File: src/rtl/ro_puf_ctrl.sv
// Ring-oscillator PUF challenge/response sequencer: selects RO pairs, counts edges, builds a response word.
// Optional build macro RO_PUF_MAJORITY_EN: three measurements per pair with a 2-of-3 majority vote.
module ro_puf_ctrl #(
  parameter int NBITS  = 8,
  parameter int CNT_W  = 16,
  parameter int WINDOW = 1024,
  parameter int SETTLE = 8
) (
  input  logic               clk,
  input  logic               rst_n,
  input  logic               start,
  input  logic [8*NBITS-1:0] challenge,
  input  logic               ro_a,
  input  logic               ro_b,
  output logic [3:0]         sel_a,
  output logic [3:0]         sel_b,
  output logic               ro_en,
  output logic               busy,
  output logic               done,
  output logic [NBITS-1:0]   response,
  output logic [2:0]         dbg_state
);

  // Handshake: start is sampled only in IDLE (no queuing); done is a one-cycle pulse
  // in the DONE state, and response stays valid from that cycle until the next DONE.
  localparam logic [2:0] S_IDLE    = 3'd0;
  localparam logic [2:0] S_LOAD    = 3'd1;
  localparam logic [2:0] S_SETTLE  = 3'd2;
  localparam logic [2:0] S_MEASURE = 3'd3;
  localparam logic [2:0] S_COMPARE = 3'd4;
  localparam logic [2:0] S_DONE    = 3'd5;

  localparam int KW = $clog2(NBITS + 1);
  localparam int TW = $clog2(((WINDOW > SETTLE) ? WINDOW : SETTLE) + 1);

  logic [2:0]         r_state;
  logic [KW-1:0]      r_k;
  logic [TW-1:0]      r_tmr;
  logic [8*NBITS-1:0] r_chal;
  logic [NBITS-1:0]   r_work;
  logic [NBITS-1:0]   r_resp;
  logic [3:0]         r_sel_a;
  logic [3:0]         r_sel_b;
  logic               r_force;
  logic [CNT_W-1:0]   r_cnt_a;
  logic [CNT_W-1:0]   r_cnt_b;
  logic [2:0]         r_sync_a;
  logic [2:0]         r_sync_b;
`ifdef RO_PUF_MAJORITY_EN
  logic [1:0]         r_pass;
  logic [1:0]         r_vote;
  logic [1:0]         w_votes;
`endif

  logic [7:0]       w_pair;
  logic             w_rise_a;
  logic             w_rise_b;
  logic             w_gt;
  logic             w_last;
  logic             w_bit;
  logic [NBITS-1:0] w_work_next;

  assign w_pair   = 8'(r_chal >> {r_k, 3'b000});
  assign w_rise_a = r_sync_a[1] & ~r_sync_a[2];
  assign w_rise_b = r_sync_b[1] & ~r_sync_b[2];
  assign w_gt     = r_cnt_a > r_cnt_b;
  assign w_last   = (r_k == KW'(NBITS - 1));

`ifdef RO_PUF_MAJORITY_EN
  assign w_votes = r_vote + {1'b0, w_gt};
  assign w_bit   = ~r_force & w_votes[1];
`else
  assign w_bit   = ~r_force & w_gt;
`endif
  assign w_work_next = r_work | (NBITS'(w_bit) << r_k);

  // Third flop of each chain is the previous-sample register for edge detection.
  always_ff @(posedge clk or negedge rst_n) begin
    if (!rst_n) begin
      r_sync_a <= '0;
      r_sync_b <= '0;
    end else begin
      r_sync_a <= {r_sync_a[1:0], ro_a};
      r_sync_b <= {r_sync_b[1:0], ro_b};
    end
  end

  always_ff @(posedge clk or negedge rst_n) begin
    if (!rst_n) begin
      r_cnt_a <= '0;
      r_cnt_b <= '0;
    end else if (r_state == S_LOAD || r_state == S_SETTLE) begin
      r_cnt_a <= '0;
      r_cnt_b <= '0;
    end else if (r_state == S_MEASURE) begin
      if (w_rise_a && r_cnt_a != '1) r_cnt_a <= r_cnt_a + 1'b1;
      if (w_rise_b && r_cnt_b != '1) r_cnt_b <= r_cnt_b + 1'b1;
    end
  end

  always_ff @(posedge clk or negedge rst_n) begin
    if (!rst_n) begin
      r_state <= S_IDLE;
      r_k     <= '0;
      r_tmr   <= '0;
      r_chal  <= '0;
      r_work  <= '0;
      r_resp  <= '0;
      r_sel_a <= '0;
      r_sel_b <= '0;
      r_force <= 1'b0;
`ifdef RO_PUF_MAJORITY_EN
      r_pass  <= '0;
      r_vote  <= '0;
`endif
    end else begin
      case (r_state)
        S_IDLE: begin
          if (start) begin
            r_state <= S_LOAD;
            r_chal  <= challenge;
            r_k     <= '0;
            r_work  <= '0;
`ifdef RO_PUF_MAJORITY_EN
            r_pass  <= '0;
            r_vote  <= '0;
`endif
          end
        end
        S_LOAD: begin
          r_sel_a <= w_pair[3:0];
          r_sel_b <= w_pair[7:4];
          // Identical oscillators cannot be compared meaningfully: skip straight to a 0 bit.
          if (w_pair[3:0] == w_pair[7:4]) begin
            r_force <= 1'b1;
            r_state <= S_COMPARE;
          end else begin
            r_force <= 1'b0;
            r_tmr   <= TW'(SETTLE - 1);
            r_state <= S_SETTLE;
          end
        end
        S_SETTLE: begin
          if (r_tmr == '0) begin
            r_tmr   <= TW'(WINDOW - 1);
            r_state <= S_MEASURE;
          end else begin
            r_tmr <= r_tmr - 1'b1;
          end
        end
        S_MEASURE: begin
          if (r_tmr == '0) r_state <= S_COMPARE;
          else r_tmr <= r_tmr - 1'b1;
        end
        S_COMPARE: begin
          r_force <= 1'b0;
`ifdef RO_PUF_MAJORITY_EN
          if (!r_force && r_pass != 2'd2) begin
            r_pass  <= r_pass + 1'b1;
            r_vote  <= w_votes;
            r_state <= S_LOAD;
          end else begin
            r_pass <= '0;
            r_vote <= '0;
`endif
            r_work <= w_work_next;
            if (w_last) begin
              r_resp  <= w_work_next;
              r_state <= S_DONE;
            end else begin
              r_k     <= r_k + 1'b1;
              r_state <= S_LOAD;
            end
`ifdef RO_PUF_MAJORITY_EN
          end
`endif
        end
        S_DONE:  r_state <= S_IDLE;
        default: r_state <= S_IDLE;
      endcase
    end
  end

  assign sel_a     = r_sel_a;
  assign sel_b     = r_sel_b;
  assign ro_en     = (r_state == S_SETTLE) || (r_state == S_MEASURE);
  assign busy      = (r_state == S_LOAD) || (r_state == S_SETTLE) ||
                     (r_state == S_MEASURE) || (r_state == S_COMPARE);
  assign done      = (r_state == S_DONE);
  assign response  = r_resp;
  assign dbg_state = r_state;

endmodule

File: config.mk
export PLATFORM = asap7
export DESIGN_NAME = ro_puf_ctrl
export DESIGN_NICKNAME = d
export VERILOG_FILES = /design/src/rtl/ro_puf_ctrl.sv
export SDC_FILE = /design/constraint.sdc
export NUM_CORES = 1
export LEC_CHECK = 0
export BUFFER_PORTS_ARGS = -buffer_cell BUFx2_ASAP7_75t_R
export CAP_MARGIN = 20
export CORE_ASPECT_RATIO = 1.75
export CORE_MARGIN = 0.5
export CORE_UTILIZATION = 50
export CORNER = BC
export CTS_CLUSTER_SIZE = 28
export DETAILED_ROUTE_END_ITERATION = 8
export PLACE_DENSITY = 0.85
export SYNTH_ARGS = -nofsm -noshare
export SYNTH_HDL_FRONTEND = slang
export SYNTH_SLANG_ARGS = --single-unit
File: constraint.sdc
# times in ps, capacitances in fF
create_clock -name clk -period 270 [get_ports clk]
set_input_delay 67.5 -clock clk [delete_from_list [all_inputs] [get_ports clk]]
set_output_delay 67.5 -clock clk [all_outputs]
set_load 0.5 [all_outputs]
Yosys cells after proc, flatten, opt, wreduce, memory -nomap -nowiden
Index checks and enable logic that the tools add are counted.
{ "op_classes": {"reduce_logical": 22, "n_eq_ne": 15, "shift": 2, "n_bitwise": 7, "magnitude_cmp": 1, "mux": 23, "add_sub_neg": 4} }
{ "op_table": {"columns": ["op", "n"], "rows": [
  ["16-bit 2-to-1 mux", 6],
  ["64-bit by 7-bit >> shifter with 8-bit output", 1],
  ["11-bit 2-to-1 mux", 3],
  ["11-bit case mux with 3 select lines", 1],
  ["16-bit by 1-bit adder with 16-bit output, second input constant", 2],
  ["16-bit != test, second input constant", 2],
  ["16-bit greater-than comparator", 1],
  ["8-bit case mux with 2 select lines", 1],
  ["3-bit 2-to-1 mux", 5],
  ["3-bit case mux with 5 select lines", 1],
  ["11-bit logical NOT", 1],
  ["11-bit by 1-bit subtractor with 11-bit output, second input constant", 1],
  ["2-bit AND reduction", 5],
  ["2-bit nonzero test", 5],
  ["3-bit AND reduction", 3],
  ["4-bit 2-to-1 mux", 2],
  ["8-bit 2-to-1 mux", 1],
  ["2-bit != test, second input constant", 4],
  ["8-bit bitwise OR", 1],
  ["4-bit case mux with 2 select lines", 1],
  ["1-bit by 4-bit left shift with 8-bit output", 1],
  ["3-bit by 2-bit == test with 1-bit output, second input constant", 2],
  ["3-bit == test, second input constant", 2],
  ["4-bit by 1-bit adder with 4-bit output, second input constant", 1],
  ["12 further kinds", 21]
]} }
{ "totals": {"output_inout_bits": 22, "in_bits": 69, "elab_cells": 87, "regBits": 145} }

Longest topological paths before layout
{ "depth": {"word_depth": 6, "depth_mapped": 10, "mapped_depth_nobuf": 7} }

Least setup slack after synthesis
Ideal clock, no wire load.
{ "synth_path": {"path_type": "flip-flop to flip-flop", "startpoint": "register r_cnt_a[1]", "endpoint": "register r_cnt_a[13]", "path_buffers": 3, "period_less_slack_ps": 261.6, "arrival_time_ps": 256.3, "setup_time_ps": 5.3, "path_stages_with_launch": 11, "required_time_ps": 264.7, "slack_ps": 8.4, "path_cell_list": "DFFASRHQNx1 BUFx6f OR4x2 OR5x1 OR3x1 OAI21x1 OR2x2 BUFx6f BUFx12f OAI21x1 OA21x2"} }
{ "synth_between": {"elab_chain_len": 4, "elab_cells_between_ends": 8, "cone_classes": "1 x add/sub; 1 x eq/ne; 3 x mux; 3 x reduce/logical"} }
{ "synth_lines": {"columns": ["element", "line", "rtl"], "rows": [
  ["start: declaration", "45", "logic [CNT_W-1:0] r_cnt_a;"],
  ["start signal: assignment", "96", "if (w_rise_a && r_cnt_a != '1) r_cnt_a <= r_cnt_a + 1'b1;"],
  ["16-bit by 1-bit adder with 16-bit output / 16-bit != test (equally long branches)", "96", null],
  ["16-bit 2-to-1 mux / 1-bit logical AND (equally long branches)", "96", null],
  ["16-bit 2-to-1 mux / 2-bit nonzero test (equally long branches)", null, null],
  ["16-bit 2-to-1 mux / 2-bit AND reduction (equally long branches)", null, null]
]} }
Parallel ways exist; a longest one is shown, timed or not. The select of a mux whose other input is x is not followed.
A chain may end at the register's enable or synchronous reset.

Worst setup path after layout
{ "layout_path": {"startpoint": "register r_k[1]", "endpoint": "register r_tmr[6]"} }
{ "layout_between": {"elab_chain_len": 4} }
{ "layout_lines": {"columns": ["element", "line", "rtl"], "rows": [
  ["start: declaration", "37", "logic [KW-1:0] r_k;"],
  ["start signal: assignment", "171", "r_k <= r_k + 1'b1;"],
  ["64-bit by 7-bit >> shifter with 8-bit output", "63", "assign w_pair = 8'(r_chal >> {r_k, 3'b000});"],
  ["4-bit == test", "134", "if (w_pair[3:0] == w_pair[7:4]) begin"],
  ["2-bit != test (no line)", null, null],
  ["3-bit AND reduction (no line)", null, null],
  ["end signal: assignment", "139", "r_tmr <= TW'(SETTLE - 1);"],
  ["end signal: assignment", "145", "r_tmr <= TW'(WINDOW - 1);"],
  ["end signal: assignment", "148", "r_tmr <= r_tmr - 1'b1;"],
  ["end: declaration", "38", "logic [TW-1:0] r_tmr;"]
]} }
No other way between the ends.

==> results_dict.tcl <==
set metrics [dict create \
    cts_buffer_depth 2 \
    num_vias 8464 \
    slew_headroom 0.5375 \
    grt-ovfl-total 0 \
    ys_ff_latch 145 \
    fin_hold_ws_ps 11.82 \
    synth_common_cells "DFFASRHQNx1, AO21x1, INVx1" \
    synthArstFlopShare 1.000 \
    io_buffers 90 \
    tightest_slew_ps 148.0 \
    fillers 1121 \
    critPathLaunchType "flip-flop" \
    grtUsageTotal 0.1106 \
    nNetsFinal 1149 \
    grt_pass1_vias 8170 \
    maxCapViolations 0 \
    avgSynthCellArea_sq_um 0.1436 \
    min_path_type "input port to async pin" \
    synthFlopType "DFFASRHQNx1" \
    wl_per_cell_um 1.937 \
    grt_pass1_wl_um 3822 \
    synth_compound_area_frac 0.2592 \
    power_density_nw_per_um2 32610 \
    dp_hpwl_um 1794 \
    period_share 0.9961 \
    yosysSeqAreaShare 0.4633 \
    cts_tree "done" \
    slowest_stage "DFFASRHQNx1" \
    syn_inst 826 \
    fmax_mhz 3718 \
    path_clk_slew_ps 12 \
    ios 91 \
    wl_um 2408 \
    die_w_um 12.64 \
    yosys.area_share.simple 0.1836 \
    cts_max_level 4 \
    drtIter0Drc 192 \
    grt_max_degree 65 \
    drc 0 \
    path_cells "BUFx10 -> AND2x2 -> AO211x2 -> OA211x2 -> OR5x1 -> NAND3x1 -> AO31x2 -> AO32x1" \
    synth_most_common_cell "DFFASRHQNx1" \
    netlist_area_sq_um 118.7 \
    antenna_left 0 \
    m2_length_um 694 \
    die_h_um 21.38 \
    numCtsBuffers 17 \
    pwr-share-clk 0.179 \
    setup.worst_path.class "flip-flop to flip-flop" \
    sw_frac_of_total 0.4056 \
    ys_warn_count 1 \
    first_pass_iters 4 \
    synth_cell_types 42 \
    drt-vias-per-instance 6.809 \
    synthXorXnorAreaFrac 0.02298 \
    rows 75 \
    finalSetupViolCount 0 \
    place.gp.congestion 0.5826 \
    yosysTopAreaCell "DFFASRHQNx1" \
    crit_path_max_incr_delay_ps 54 \
    finClkSkew_ps 5.758 \
    synth.top_cells.by_area "DFFASRHQNx1, AO21x1, NOR2x1" \
    yosysTopAreaCellShare 0.4633 \
    cts_sinks 145 \
    maxSlewViolCount 0 \
    fin_crit_ps 268.9 \
    synth_fa_ha_area_frac 0.003318 \
    wl_m3_um 1453 \
    clk_latency_ps 65 \
    rsz0062_at_grt "true" \
    status "finished, final reports clean" \
    cp_data_arrival_time_ps 316 \
    die_area_sq_um 270.3 \
    end_kind "flip-flop" \
    ir_drop_v 0.01156 \
    power_switching_w 0.001888 \
    tns_ps 0 \
    seqPwrFrac 0.270 \
    p_comb_frac 0.551 \
    intPower_w 0.002767 \
    synth_comb_area_leader "compound AO/OA/AOI/OAI gates" \
    antennaDiodeCount 0 \
    start_util 0.5070 \
    final_layout_size_suffix_gt1_frac 0.2937 \
    cts-root-buf "BUFx4" \
    p_leak_nw 71.99 \
    core_area_sq_um 234.0 \
    cp.required_ps 318 \
    syn2layout_area_growth_pct 20.28 \
    wl_m4_um 156 \
    crit_path_max_fanout 18 \
    hold_viol 0 \
]
[layout make-up]
class / count / area, sq um / area share
tap: 150 / 4.374 / 0.03065
clock inverter: 9 / 1.021 / 0.007152
tie: 145 / 6.342 / 0.04444
inverter: 89 / 3.922 / 0.02748
multi-input combinational: 542 / 55.96 / 0.3921
timing repair buffer: 140 / 11.53 / 0.08081
sequential: 145 / 54.97 / 0.3852
clock buffer: 23 / 4.593 / 0.03218
[metrics by stage]
| stage | setup slack (ps) | cells | cell area (sq um) | total power, W | utilization |
|---|---|---|---|---|---|
| 5_1_grt | -1.249 | 1243 | 142.7 | 0.004786 | 0.6098 |
| 6_report | 1.056 | 1243 | 142.7 | 0.004654 | 0.6098 |
| 3_5_place_dp | 4.898 | 1202 | 136.0 | 0.003733 | 0.5813 |
| 4_1_cts | 0.2974 | 1237 | 141.9 | 0.004586 | 0.6065 |
| 2_1_floorplan | 8.357 | 970 | 125.0 | 0.003429 | - |
| 3_3_place_gp | 7.749 | 1202 | 136.0 | 0.003696 | 0.5813 |
[flip-flops by register name (all words and copies together) (netlist names)]
signal / count
r_cnt_b: 16
r_k: 4
r_sync_b: 3
sel_b: 4
r_tmr: 11
r_force: 1
response: 8
dbg_state: 3
r_chal: 64
r_sync_a: 3
r_cnt_a: 16
sel_a: 4
r_work: 8
[power by group through the flow]
| stage | clock network (W) | logic (W) | registers (W) |
|---|---|---|---|
| after floorplan | 0 | 0.00218 | 0.00124 |
| after global placement | 0 | 0.00242 | 0.00127 |
| after detailed placement | 0 | 0.00246 | 0.00127 |
| after CTS | 0.000841 | 0.00249 | 0.00126 |
| after global routing | 0.000865 | 0.00265 | 0.00127 |
| final | 0.000835 | 0.00256 | 0.00126 |
[repair_timing]
item	CTS	global route
pin swaps	0	1
endpoints found under the hold margin	2	0
endpoints found under the setup margin	2	11
cloned	0	2
setup buffers	1	4
hold buffers	2	0
gates resized for setup	1	3
[worst max-delay path: cells and delay by family, from the launching register on]
kind	cells	cell delay, ps
AOI/OAI and AO/OA	4	92
and+or+nand+nor	3	74
DFF	1	54
buffers and inverters	1	26
[layer usage]
metal,share of wire,global-route usage,vias to the layer above
M3,0.60,0.2683,477
M2,0.29,0.1978,4710
M6,0,0,0
M7,0,0,-
M4,0.065,0.02377,85
M5,0.043,0.04369,0
M1,-,-,3192
[worst paths after layout]
path,start,end,slack [ps],cells past startpoint
worst max-delay path,r_k[1],r_tmr[6],1,8
worst min-delay path,rst_n,r_tmr[0],12,1
worst max register to register,r_k[1],r_tmr[6],1,8
worst min register to register,r_sync_b[0],r_sync_b[1],29,1
max in group asynchronous,rst_n,r_cnt_a[2],176,2
min in group clk,ro_a,r_sync_a[0],14,2
[cell families (layout without fill, tap and decap cells)]
logic type / count (synthesis) / in the layout
AO/OA/AOI/OAI: 279 / 280
XOR/XNOR: 17 / 17
adder cells (fa/ha/maj): 3 / 3
buffers and inverters: 139 / 261
flip-flops: 145 / 145
other: 1 / 145
AND/OR/NAND/NOR: 242 / 242
[cell usage in the layout, fill, tap and decap left out, types with 3 or more instances in the layout]
| cell | instances |
|---|---|
| MAJx2 | 3 |
| AND2x2 | 24 |
| OAI21x1 | 35 |
| BUFx12 | 3 |
| OR4x1 | 14 |
| BUFx10 | 17 |
| INVx1 | 88 |
| AO21x1 | 117 |
| OA21x2 | 38 |
| AND3x1 | 12 |
| BUFx3 | 39 |
| AO32x1 | 17 |
| AND4x1 | 4 |
| BUFx6f | 8 |
| INVx3 | 3 |
| OAI22x1 | 4 |
| AOI211x1 | 4 |
| OR2x2 | 22 |
| DFFASRHQNx1 | 145 |
| AO211x2 | 9 |
| NAND2x1 | 50 |
| AOI22x1 | 7 |
| OR5x1 | 5 |
| NOR2x1 | 78 |
| AOI21x1 | 13 |
| TIEHIx1 | 145 |
| INVx4 | 4 |
| XOR2x2 | 9 |
| AO22x1 | 3 |
| XNOR2x2 | 8 |
| BUFx2 | 91 |
| OA211x2 | 25 |
| BUFx8 | 3 |
| OR3x1 | 27 |
(Power assumes the default switching activity.)
